--- src/rtl/spi_pkg.sv ---
// Shared types and constants for the SPI target shift engine.
package spi_pkg;

    // Bus mode latched at the start of each frame.
    typedef struct packed {
        logic cpol;
        logic cpha;
    } spi_mode_t;

    // Frame-level state of the target.
    typedef enum logic {
        IDLE   = 1'b0,
        ACTIVE = 1'b1
    } spi_tgt_state_e;

    // Flip-flop depth used to bring the pad signals into the clk_i domain.
    localparam int SPI_SYNC_STAGES = 2;

endpackage

--- src/rtl/spi_sync.sv ---
// N-stage single-bit synchroniser with a configurable reset value.
module spi_sync #(
    parameter int   STAGES  = 2,
    parameter logic RST_VAL = 1'b0
) (
    input  logic clk,
    input  logic rst_n,
    input  logic d,
    output logic q
);

    logic [STAGES-1:0] stages;

    // Shift the asynchronous input through the synchroniser chain.
    always_ff @(posedge clk or negedge rst_n) begin
        if (!rst_n) begin
            stages <= {STAGES{RST_VAL}};
        end else begin
            stages <= {stages[STAGES-2:0], d};
        end
    end

    assign q = stages[STAGES-1];

endmodule

--- src/rtl/spi_tgt_core.sv ---
// SPI target shift engine: oversampled SCLK/CS_N/MOSI, valid/ready RX and
// TX word streams. Build option SPI_TGT_LSB_FIRST_EN switches both shift
// directions to LSB first; without it words are shifted MSB first.
//
// Handshakes: a word moves on tx_* / rx_* in every clk_i cycle where valid
// and ready are both high at the rising edge; valid never depends on ready.
module spi_tgt_core
    import spi_pkg::*;
#(
    parameter int                    DATA_WIDTH = 8,
    parameter logic [DATA_WIDTH-1:0] TX_IDLE    = {DATA_WIDTH{1'b1}}
) (
    input  logic                  clk_i,
    input  logic                  rst_ni,
    input  logic                  cpol_i,
    input  logic                  cpha_i,
    input  logic                  sclk_i,
    input  logic                  cs_ni,
    input  logic                  mosi_i,
    output logic                  miso_o,
    output logic                  miso_oe_o,
    input  logic [DATA_WIDTH-1:0] tx_data_i,
    input  logic                  tx_valid_i,
    output logic                  tx_ready_o,
    output logic [DATA_WIDTH-1:0] rx_data_o,
    output logic                  rx_valid_o,
    input  logic                  rx_ready_i,
    output logic                  busy_o,
    output logic                  overrun_o,
    output logic                  underrun_o
);

    localparam int               CNT_W    = $clog2(DATA_WIDTH);
    localparam logic [CNT_W-1:0] LAST_BIT = CNT_W'(DATA_WIDTH - 1);

    spi_tgt_state_e        state;
    spi_mode_t             mode;
    logic [CNT_W-1:0]      bit_cnt;
    logic [DATA_WIDTH-1:0] rx_shift;
    logic [DATA_WIDTH-1:0] tx_shift;
    logic [DATA_WIDTH-1:0] tx_buf;
    logic                  tx_full;

    logic sclk_s, cs_s, mosi_s;
    logic sclk_q, cs_q;

    // CS_N resets to the deselected level so reset release never looks like a frame start.
    spi_sync #(.STAGES(SPI_SYNC_STAGES), .RST_VAL(1'b0)) u_sync_sclk (
        .clk(clk_i), .rst_n(rst_ni), .d(sclk_i), .q(sclk_s)
    );
    spi_sync #(.STAGES(SPI_SYNC_STAGES), .RST_VAL(1'b1)) u_sync_cs (
        .clk(clk_i), .rst_n(rst_ni), .d(cs_ni), .q(cs_s)
    );
    spi_sync #(.STAGES(SPI_SYNC_STAGES), .RST_VAL(1'b0)) u_sync_mosi (
        .clk(clk_i), .rst_n(rst_ni), .d(mosi_i), .q(mosi_s)
    );

    // Delayed copies of the synced pins used for edge detection.
    always_ff @(posedge clk_i or negedge rst_ni) begin
        if (!rst_ni) begin
            sclk_q <= 1'b0;
            cs_q   <= 1'b1;
        end else begin
            sclk_q <= sclk_s;
            cs_q   <= cs_s;
        end
    end

    logic cs_fall, cs_rise, lead_edge, trail_edge, in_frame;
    logic sample_edge, shift_edge, word_load, word_shift, word_done, tx_push;
    logic [DATA_WIDTH-1:0] load_word, rx_next, tx_next;
    logic load_bit, next_bit;

    assign cs_fall     = cs_q & ~cs_s;
    assign cs_rise     = ~cs_q & cs_s;
    assign lead_edge   = (sclk_q == mode.cpol) && (sclk_s != mode.cpol);
    assign trail_edge  = (sclk_q != mode.cpol) && (sclk_s == mode.cpol);
    // A deselect in the same cycle as an SCLK edge wins; the edge is dropped.
    assign in_frame    = (state == ACTIVE) && !cs_rise;
    assign sample_edge = in_frame && (mode.cpha ? trail_edge : lead_edge);
    assign shift_edge  = in_frame && (mode.cpha ? lead_edge : trail_edge);
    // CPHA=0 must present the first bit before the first SCLK edge, so load at select.
    assign word_load   = ((state == IDLE) && cs_fall && !cpha_i)
                       || (shift_edge && (bit_cnt == '0));
    assign word_shift  = shift_edge && (bit_cnt != '0);
    assign word_done   = sample_edge && (bit_cnt == LAST_BIT);
    assign tx_push     = tx_valid_i && !tx_full;
    assign load_word   = tx_full ? tx_buf : TX_IDLE;

`ifdef SPI_TGT_LSB_FIRST_EN
    assign rx_next  = {mosi_s, rx_shift[DATA_WIDTH-1:1]};
    assign tx_next  = {1'b0, tx_shift[DATA_WIDTH-1:1]};
    assign load_bit = load_word[0];
    assign next_bit = tx_next[0];
`else
    assign rx_next  = {rx_shift[DATA_WIDTH-2:0], mosi_s};
    assign tx_next  = {tx_shift[DATA_WIDTH-2:0], 1'b0};
    assign load_bit = load_word[DATA_WIDTH-1];
    assign next_bit = tx_next[DATA_WIDTH-1];
`endif

    // Frame FSM: select/deselect, mode latch, bit counting and RX deserialisation.
    always_ff @(posedge clk_i or negedge rst_ni) begin
        if (!rst_ni) begin
            state     <= IDLE;
            mode      <= '0;
            bit_cnt   <= '0;
            miso_oe_o <= 1'b0;
            rx_shift  <= '0;
        end else begin
            case (state)
                IDLE: begin
                    if (cs_fall) begin
                        state     <= ACTIVE;
                        mode      <= {cpol_i, cpha_i};
                        bit_cnt   <= '0;
                        miso_oe_o <= 1'b1;
                        rx_shift  <= '0;
                    end
                end
                ACTIVE: begin
                    if (cs_rise) begin
                        // Partial words are thrown away with the frame.
                        state     <= IDLE;
                        miso_oe_o <= 1'b0;
                        bit_cnt   <= '0;
                        rx_shift  <= '0;
                    end else if (sample_edge) begin
                        rx_shift <= rx_next;
                        bit_cnt  <= (bit_cnt == LAST_BIT) ? '0 : bit_cnt + 1'b1;
                    end
                end
                default: state <= IDLE;
            endcase
        end
    end

    // TX holding register and MISO shifter; a load always takes the old buffer contents.
    always_ff @(posedge clk_i or negedge rst_ni) begin
        if (!rst_ni) begin
            tx_buf     <= '0;
            tx_full    <= 1'b0;
            tx_shift   <= '0;
            miso_o     <= 1'b0;
            underrun_o <= 1'b0;
        end else begin
            underrun_o <= 1'b0;
            if (word_load) begin
                tx_shift   <= load_word;
                miso_o     <= load_bit;
                underrun_o <= !tx_full;
                tx_full    <= 1'b0;
            end else if (word_shift) begin
                tx_shift <= tx_next;
                miso_o   <= next_bit;
            end
            if (tx_push) begin
                tx_buf  <= tx_data_i;
                tx_full <= 1'b1;
            end
        end
    end

    // RX output register: present completed words, flag words lost to a full output.
    always_ff @(posedge clk_i or negedge rst_ni) begin
        if (!rst_ni) begin
            rx_data_o  <= '0;
            rx_valid_o <= 1'b0;
            overrun_o  <= 1'b0;
        end else begin
            overrun_o <= 1'b0;
            if (word_done) begin
                if (!rx_valid_o || rx_ready_i) begin
                    rx_data_o  <= rx_next;
                    rx_valid_o <= 1'b1;
                end else begin
                    overrun_o <= 1'b1;
                end
            end else if (rx_valid_o && rx_ready_i) begin
                rx_valid_o <= 1'b0;
            end
        end
    end

    assign tx_ready_o = !tx_full;
    assign busy_o     = (state == ACTIVE);

endmodule

--- config.mk ---
export PLATFORM = asap7
export DESIGN_NAME = spi_tgt_core
export DESIGN_NICKNAME = d
export VERILOG_FILES = /design/src/rtl/spi_pkg.sv /design/src/rtl/spi_sync.sv /design/src/rtl/spi_tgt_core.sv
export SDC_FILE = /design/constraint.sdc
export NUM_CORES = 1
export LEC_CHECK = 0
export BUFFER_PORTS_ARGS = -buffer_cell BUFx3_ASAP7_75t_R
export CORE_AREA = 1.2 1.2 13.3 13.5
export CORNER = WC
export DETAILED_ROUTE_END_ITERATION = 8
export DIE_AREA = 0 0 14.5 14.7
export PLACE_DENSITY = 0.54
export SYNTH_ARGS = -nofsm -noshare
export SYNTH_HDL_FRONTEND = slang
export SYNTH_SLANG_ARGS = --single-unit
export TNS_END_PERCENT = 10
--- constraint.sdc ---
# times in ps, capacitances in fF
create_clock -name clk_i -period 570 [get_ports clk_i]
set_input_delay 142.5 -clock clk_i [delete_from_list [all_inputs] [get_ports clk_i]]
set_output_delay 142.5 -clock clk_i [all_outputs]
set_load 2 [all_outputs]
==> reports/metrics.cfg, run 1 <==
[critical_path]
cp_max_fo=10
worst_ep_arrival_time_ps=535
cp_num_buf_inv=0
critPathSlowestCell=DFFASRHQNx1
cp.required_ps=648
path_class=reg2reg
path_cells=XOR2x2, OR3x2, NAND2x2, AND4x1, AOI21x1
worstSetupEndpointType=flop
cp_top_family=simple AND/OR/NAND/NOR gates
crit_path_start_kind=flop
crit_path_max_incr_delay_ps=122

[synth]
synth-seq-cells=50
synth-main-ff-cell=DFFASRHQNx1
syn_inst=225
synthArstFlopShare_pct=100
yosysTopAreaCell=DFFASRHQNx1
synth.area.top_cells=DFFASRHQNx1 53%, AOI21x1 5.6%, OAI21x1 5.6%
yosysWarnings=1
synth.distinct_cells=28
yosysSeqAreaShare_pct=53.1
synthDominantCellAreaShare_pct=53.1
synth_area_um2=35.7
syn-mean-instance-area_um2=0.159

[detailed_routing]
wirelength_um=642
drtAntennaViolNets=0
num_vias=2268
drtIter0Drc=63
drtPass1Iterations=3
post_drt_wl_per_cell_um=1.66
drc=0
vias_per_cell=5.88

[floorplanning]
die_area_um2=213
initial_core_util_pct=24.4
die_h_um=14.7
coreArea_um2=146
pin_count=32
fp.dieW_um=14.5
row_count=45

[clocking]
cts_hold_buf=0
clockBufferDepth=2
cts-buffers-inserted=5
clk_latency_ps=84
cts_setup_buffers=0
cts_root_buf=BUFx4
cts_tree=done
path_clk_slew_ps=42
cts_sinks=50
cts_resized=0
htreeDepth=2

[cells_and_area]
drive_above_1_share_pct=30.1
post-route-util_pct=29.2
diodes=0
nets=312
synthToLayoutAreaGrowth_pct=19.7
mostFrequentLayoutCells=50 x DFFASRHQNx1, 50 x TIEHIx1, 31 x BUFx3

[grt]
grt_use_total_pct=3.83
grt_max_degree=39
grt-ovfl-total=0
grt_pass1_vias=2089
grt_pass1_wl_mm=1.06

[timing]
relSlewSlack_pct=33.4
fmax_mhz=2190
tns_ps=0
rsz0062_at_grt=false
finalCriticalPeriod_ps=457
finalHoldViolCount=0
fin_worst_skew_ps=5.17
fin_crit_sh_pct=80.3
slew_viol_final=0
worstMarginPinSlew_ps=213
hold_ws_ps=50.4
setup_viol=0

[job]
maxCapViolations=0

[pwr]
total_power_w=0.000248
powerDensity_nw_per_um2=5810
power_leakage_nw=390
ir_drop_mv=1.38

[placed_design]
hpwlAfterDp_um=466
portBuffers=31
place.gp.congestion=0.530

[hold_path]
hold_class=in2reg

[run_status]
status=finished clean

stage by stage:
step / area (µm²) / instances / setup slack (ps)
floorplan: 37.9 / 274 / 152
global placement: 41.8 / 378 / 119
detailed placement: 41.8 / 378 / 116
CTS: 42.7 / 386 / 113
global route: 42.7 / 386 / 98.5
finish: 42.7 / 386 / 113
worst register-to-register path, stage by stage (launching register included):
cell and delay [ps]:
DFFASRHQNx1 122, XOR2x2 59, OR3x2 67, NAND2x2 54, AND4x1 115, AOI21x1 35
final cells by class:
class | instances | area (µm²)
Fill cell | 668 | 104
Clock inverter | 1 | 0.0729
Inverter | 28 | 1.25
Clock buffer | 7 | 0.919
Tap cell | 90 | 2.62
Multi-Input combinational cell | 126 | 13.8
Tie cell | 50 | 2.19
Sequential cell | 50 | 19.0
Timing Repair Buffer | 34 | 2.93
registers in the layout, summed over array words and instances, names as in the netlist, 2 cells and up:
name,flops
rx_data_o,8
tx_buf,8
rx_shift,7
tx_shift,7
bit_cnt,3
mode,2
u_sync_cs.stages,2
u_sync_mosi.stages,2
u_sync_sclk.stages,2
final timing paths:
check / startpoint / end / slack (ps) / cells after the start
max: mode[0]$_DFFE_PN0P_ / rx_data_o[1]$_DFFE_PN0P_ / 113 / 5
min: sclk_i / u_sync_sclk.stages[0]$_DFF_PN0_ / 50 / 1
max reg2reg: mode[0]$_DFFE_PN0P_ / rx_data_o[1]$_DFFE_PN0P_ / 113 / 5
min reg2reg: u_sync_cs.stages[0]$_DFF_PN1_ / u_sync_cs.stages[1]$_DFF_PN1_ / 68 / 1
max in group asynchronous: rst_ni / tx_buf[6]$_DFFE_PN0P_ / 354 / 2
min in group asynchronous: rst_ni / underrun_o$_DFF_PN0_ / 78 / 1
synthesized netlist by cell type (2+ instances only):
cell type and number:
AND2x2 11, AND4x1 2, AO21x1 6, AO221x1 10, AOI21x1 17, BUFx2 16
BUFx6f 2, DFFASRHQNx1 50, INVx1 26, INVx2 2, NAND2x1 14, NAND2x2 2
NOR2x1 5, OA211x2 16, OA21x2 9, OAI21x1 17, OR2x2 3, OR3x1 7
per-layer routing:
metal,routed length [µm],up-vias,track usage (%)
M1,-,845,-
M2,272,1304,8.98
M3,298,97,7.04
M4,46,22,1.26
M5,25,0,1.53
M6,0,0,0
M7,0,-,0
power by group:
group	switching, W	total, W	internal (W)	leakage, nW
Clock	0.0000256	0.0000501	0.0000245	17.8
Combinational	0.0000363	0.0000764	0.0000399	247
Sequential	0.0000204	0.000122	0.000101	126
Total	0.0000822	0.000248	0.000166	390
cell families (layout without fill, tap and decap cells):
kind of cell           Yosys count  after routing  share of synthesized area (%)
AO/OA/AOI/OAI                   78             78                           26.0
XOR/XNOR                         2              2                          0.939
buffers and inverters           48             70                           8.16
flip-flops                      50             50                           53.1
other                            1             50                          0.122
AND/OR/NAND/NOR                 46             46                           11.7
(Power assumes the default switching activity.)
==> run 2, diff against run 1 <==
Clock period 570 ps to 466 ps, I/O delays scaled along.
==> run 2 against run 1 <==
Net effect:
- worst setup slack worse by 73 ps
- worst hold slack lost 26 ps
- highest routed layer unchanged
- sequential share of layout area is 0.36 points lower
- die area is the same
- sequential cell count unchanged
==> reports/metrics.cfg, run 2 (synthesis gave the netlist of run 1 again) <==
[run_status]
status=finished clean

[placed_design]
hpwlAfterDp_um=473  ; +1.5%
place_ws_ps=38.7  ; -77.3 ps
portBuffers=31  ; unchanged
dp.cells=383  ; +1.3%
placed_cell_area_um2=42.1  ; +0.91%
place.gp.congestion=0.541  ; +2.1%

[timing]
finalHoldViolCount=0  ; unchanged
slew_viol_final=0  ; unchanged
relSlewSlack_pct=54.1  ; +21 points
worstMarginPinSlew_ps=147  ; -66.2 ps
fmax_mhz=2340  ; +7.2%
rsz0062_at_grt=false
fin_ws_ps=39.1  ; -73.4 ps
fin_worst_skew_ps=7.00  ; +1.83 ps
tns_ps=0  ; unchanged
setup_viol=0  ; unchanged
fin_crit_sh_pct=91.6  ; +11 points
finalCriticalPeriod_ps=427  ; -30.6 ps

[detailed_routing]
drtPass1Iterations=4  ; +1
vias_per_cell=5.91  ; +0.59%
num_vias=2311  ; +1.9%
wirelength_um=646  ; +0.62%
drtIter0Drc=64  ; +1.6%
drtAntennaViolNets=0  ; unchanged
post_drt_wl_per_cell_um=1.65  ; -0.66%
drc=0  ; unchanged

[pwr]
power_leakage_nw=397  ; +1.6%
ir_drop_mv=1.19  ; -14%
powerDensity_nw_per_um2=7050  ; +22%

[clocking]
cts_root_buf=BUFx4
path_clk_slew_ps=41  ; about the same
htreeDepth=2  ; unchanged
cts_tree=done
cts_hold_buf=0  ; unchanged
cts_setup_buffers=0  ; unchanged
cts_sinks=50  ; unchanged
cts_resized=0  ; unchanged
clockBufferDepth=2  ; unchanged
cts-buffers-inserted=5  ; unchanged
clk_latency_ps=85  ; about the same

[grt]
grt_pass1_vias=2113  ; +1.1%
grt_max_degree=30  ; -23%
grt_use_total_pct=3.86  ; +0.029 points
grt_pass1_wl_mm=1.06  ; -0.38%
grt-ovfl-total=0  ; unchanged

[floorplanning]
coreArea_um2=146  ; unchanged
die_area_um2=213  ; unchanged
pin_count=32  ; unchanged
initial_core_util_pct=24.4  ; unchanged
fp.dieW_um=14.5  ; unchanged
row_count=45  ; unchanged
die_h_um=14.7  ; unchanged

[critical_path]
path_class=reg2reg
worstSetupEndpointType=flop
crit_path_max_incr_delay_ps=120  ; -2 ps
worst_ep_arrival_time_ps=486  ; -49 ps
cp_max_fo=10  ; unchanged
ff2ff_path_depth=5  ; unchanged
cp.required_ps=525  ; -122 ps
crit_path_start_kind=flop
path_cells=XOR2x2, OR3x1, AO21x1, NAND2x2, OA211x2
critPathSlowestCell=DFFASRHQNx1

[cells_and_area]
drive_above_1_share_pct=31.2  ; +1.2 points
seqCellArea_um2=19.0  ; unchanged
final_cells=391  ; +1.3%
synthToLayoutAreaGrowth_pct=20.7
multi_input_area_um2=13.8  ; unchanged
nets=317  ; +1.6%
fillerInstances=689  ; +3.1%
mostFrequentLayoutCells=50 x DFFASRHQNx1, 50 x TIEHIx1, 32 x BUFx3
diodes=0  ; unchanged
fin_area_um2=43.1  ; +0.82%
post-route-util_pct=29.5  ; +0.24 points
reg_top3=rx_data_o x8, tx_buf x8

[job]
maxCapViolations=0  ; unchanged

[hold_path]
hold_class=in2reg
hold_depth=1  ; unchanged

run 2: critical path, delay by kind of cell, from the launching register on:
family          cells  cell delay (ps)
compound gates      2              117
xor+xnor            1               58
flops               1              120
simple gates        2              107
run 2: routing by layer:
| metal | share of wire [%] | vias up | wire (µm) | global-route usage (%) |
|---|---|---|---|---|
| M3 | 46 | 110 | 297 | 6.98 |
| M4 | 7.4 | 26 | 48 | 1.39 |
| M5 | 4.6 | 0 | 30 | 1.71 |
| M2 | 42 | 1319 | 270 | 8.92 |
| M6 | 0 | 0 | 0 | 0 |
| M7 | 0 | - | 0 | 0 |
| M1 | - | 856 | - | - |
run 2: worst paths after layout:
path | endpoint | from | slack (ps)
setup / recovery | underrun_o$_DFF_PN0_ | mode[0]$_DFFE_PN0P_ | 39
hold / removal | u_sync_mosi.stages[0]$_DFF_PN0_ | mosi_i | 24
setup reg to reg | underrun_o$_DFF_PN0_ | mode[0]$_DFFE_PN0P_ | 39
hold reg to reg | u_sync_cs.stages[1]$_DFF_PN1_ | u_sync_cs.stages[0]$_DFF_PN1_ | 67
max in group asynchronous | mode[1]$_DFFE_PN0P_ | rst_ni | 286
min in group asynchronous | tx_buf[6]$_DFFE_PN0P_ | rst_ni | 43
run 2: where the power goes:
group / internal [W] / switching, W / total, W
sequential: 0.000124 / 0.0000233 / 0.000147
clock: 0.0000295 / 0.0000301 / 0.0000596
combinational: 0.0000505 / 0.0000466 / 0.0000973
total: 0.000204 / 0.000100 / 0.000304
run 2: through the flow:
step                hold slack (ps)  power [W]
floorplan                      67.2   0.000234
global placement               67.5   0.000247
detailed placement             68.3   0.000248
CTS                            22.5   0.000307
global route                   19.0   0.000316
finish                         24.2   0.000304
run 2: area by class of cell:
cell class                      instances  area share, %
Clock buffer                            8           2.23
Tie cell                               50           5.07
Inverter                               28           2.91
Sequential cell                        50           44.0
Multi-Input combinational cell        126           32.0
Tap cell                               90           6.09
Timing Repair Buffer                   39           7.68
==> run 3, diff against run 2 <==
Settings changed: ABC_AREA set to 1, ABC_CLOCK_PERIOD_IN_PS set to 466, CORE_AREA 1.2 1.2 13.3 13.5 to 1 1 13 13.2, DIE_AREA 0 0 14.5 14.7 to 0 0 14 14.2.
==> run 3 against run 2 <==
Net effect:
- global-route usage barely moved
- count of clock-buffer cells in the layout did not move
- die area fell by 6.7%
- maximum frequency fell by 3.5%
- largest power group is now combinational cells
- highest routed layer unchanged
==> reports/metrics.cfg, run 3 <==
[run_status]
status=finished clean

[synth]
yosysTopAreaCell=DFFASRHQNx1
synth-main-ff-cell=DFFASRHQNx1
synth.distinct_cells=24  ; -14%
syn-mean-instance-area_um2=0.149  ; -6.1%
synthArstFlopShare_pct=100  ; unchanged
synth_common_cells=50 x DFFASRHQNx1, 49 x INVx1, 35 x NAND2x1
synth-seq-cells=50  ; unchanged
synth.most_common_cell=DFFASRHQNx1
synthDominantCellAreaShare_pct=53.9  ; +0.84 points
syn_inst=236  ; +4.9%
yosysWarnings=1  ; unchanged
yosysSeqAreaShare_pct=53.9  ; +0.84 points
synth.area.top_cells=DFFASRHQNx1 54%, OAI21x1 9.0%, NAND2x1 8.7%
synth_area_um2=35.2  ; -1.6%

[timing]
finalHoldViolCount=0  ; unchanged
setup_viol=0  ; unchanged
fin_crit_sh_pct=95.0  ; +3.4 points
fmax_mhz=2260  ; -3.5%
slew_viol_final=0  ; unchanged
fin_worst_skew_ps=6.83  ; -0.171 ps
finalCriticalPeriod_ps=443  ; +15.7 ps
rsz0062_at_grt=false
tns_ps=0  ; unchanged
relSlewSlack_pct=46.3  ; -7.8 points
worstMarginPinSlew_ps=172  ; +25.1 ps

[cells_and_area]
seqCellArea_um2=19.0  ; unchanged
diodes=0  ; unchanged
final_cells=415  ; +6.1%
nets=343  ; +8.2%
reg_top3=rx_data_o x8, tx_buf x8
drive_above_1_share_pct=21.7  ; -9.5 points
multi_input_area_um2=13.6  ; -1.5%
fillerInstances=710  ; +3.0%
fin_area_um2=43.9  ; +1.8%
mostFrequentLayoutCells=50 x DFFASRHQNx1, 50 x TIEHIx1, 49 x INVx1
synthToLayoutAreaGrowth_pct=24.7

[detailed_routing]
drc=0  ; unchanged
vias_per_cell=5.14  ; -13%
drtAntennaViolNets=0  ; unchanged
num_vias=2135  ; -7.6%
drtIter0Drc=34  ; -47%
post_drt_wl_per_cell_um=1.36  ; -18%
drtPass1Iterations=2  ; -2
wirelength_um=563  ; -13%

[critical_path]
ff2ff_path_depth=6  ; +1
cp_max_fo=10  ; unchanged
path_class=reg2reg
worstSetupEndpointType=flop
worst_ep_arrival_time_ps=495  ; +9 ps
cp.required_ps=518  ; -7 ps
crit_path_start_kind=flop

[pwr]
ir_drop_mv=1.68  ; +42%
powerDensity_nw_per_um2=7370  ; +4.5%
power_leakage_nw=394  ; -0.67%

[clocking]
htreeDepth=2  ; unchanged
cts_hold_buf=0  ; unchanged
path_clk_slew_ps=39  ; -2 ps
clockBufferDepth=2  ; unchanged
clk_latency_ps=85  ; about the same
cts_sinks=50  ; unchanged
cts_tree=done
cts_resized=0  ; unchanged
cts_setup_buffers=0  ; unchanged
cts_root_buf=BUFx4
cts-buffers-inserted=5  ; unchanged

[placed_design]
dp.cells=407  ; +6.3%
placed_cell_area_um2=42.8  ; +1.6%
place.gp.congestion=0.505  ; -6.8%
hpwlAfterDp_um=437  ; -7.6%
portBuffers=31  ; unchanged

[floorplanning]
pin_count=32  ; unchanged
die_h_um=14.2  ; -3.4%
initial_core_util_pct=24.8  ; +0.39 points
die_area_um2=199  ; -6.7%
fp.dieW_um=14  ; -3.4%
coreArea_um2=142  ; -3.1%
row_count=44  ; -2.2%

[grt]
grt_pass1_wl_um=975  ; -7.6%
grt_pass1_vias=2097  ; -0.76%
grt_most_used_layer=M2
grtUsagem2_pct=8.32  ; -0.60 points
grt_use_total_pct=3.86  ; about the same
globalRoutem4Util_pct=1.70  ; +0.31 points
grt-ovfl-total=0  ; unchanged
grt_max_degree=33  ; +10%
use_m3_pct=7.74  ; +0.76 points

[job]
maxCapViolations=0  ; unchanged

[hold_path]
hold_class=in2reg
hold_depth=1  ; unchanged

-- run 3: area by class of cell --
type	instances	share of cell area [%]
clock buffers	8	2.36
inverters	51	5.32
multi-input cells	131	31.0
flip-flops and latches	50	43.2
well taps	88	5.85
tie cells	50	4.99
repair buffers	37	7.25
-- run 3: cells by family after synthesis --
| group | share of synthesized area (%) |
|---|---|
| AND/OR/NAND/NOR | 19.2 |
| AO/OA/AOI/OAI | 17.5 |
| buffers and inverters | 7.30 |
| flip-flops | 53.9 |
| XOR/XNOR | 1.91 |
| other | 0.124 |
-- run 3: worst max-delay path, cell delays in order, from the launching register on --
cell         delay, ps
DFFASRHQNx1        137
XOR2x1              53
NAND2x1             34
AOI21x1             34
NAND3x1             93
OAI21x1             39
OAI21x1             18
-- run 3: final timing paths --
check,start,to,slack [ps]
min in group asynchronous,rst_ni,tx_buf[0]$_DFFE_PN0P_,44
max reg2reg,mode[1]$_DFFE_PN0P_,rx_data_o[1]$_DFFE_PN0P_,23
min,mosi_i,u_sync_mosi.stages[0]$_DFF_PN0_,26
max,mode[1]$_DFFE_PN0P_,rx_data_o[1]$_DFFE_PN0P_,23
max in group asynchronous,rst_ni,u_sync_mosi.stages[0]$_DFF_PN0_,284
min reg2reg,u_sync_mosi.stages[0]$_DFF_PN0_,u_sync_mosi.stages[1]$_DFF_PN0_,67
-- run 3: through the flow --
| stage | util [%] | power [W] | hold WS (ps) | worst slack (ps) |
|---|---|---|---|---|
| after floorplan | - | 0.000243 | 67.2 | 28.5 |
| after global placement | 30.2 | 0.000264 | 68.0 | 27.6 |
| after detailed placement | 30.2 | 0.000265 | 67.8 | 22.4 |
| after CTS | 30.9 | 0.000328 | 23.0 | 17.8 |
| after global routing | 30.9 | 0.000340 | 19.2 | 1.50 |
| final | 30.9 | 0.000323 | 25.9 | 23.4 |
-- run 3: metal layers --
metal / up-vias / routed length [µm]
M5: 0 / 14
M1: 856 / -
M6: 0 / 0
M4: 23 / 36
M2: 1191 / 231
M7: - / 0
M3: 65 / 281
-- run 3: report_power, final --
part           internal [W]  total (W)  leakage [nW]  switching [W]
clock network     0.0000321  0.0000625          18.2      0.0000304
logic             0.0000582   0.000135           266      0.0000765
registers          0.000110   0.000126           110      0.0000156
total              0.000200   0.000323           394       0.000123
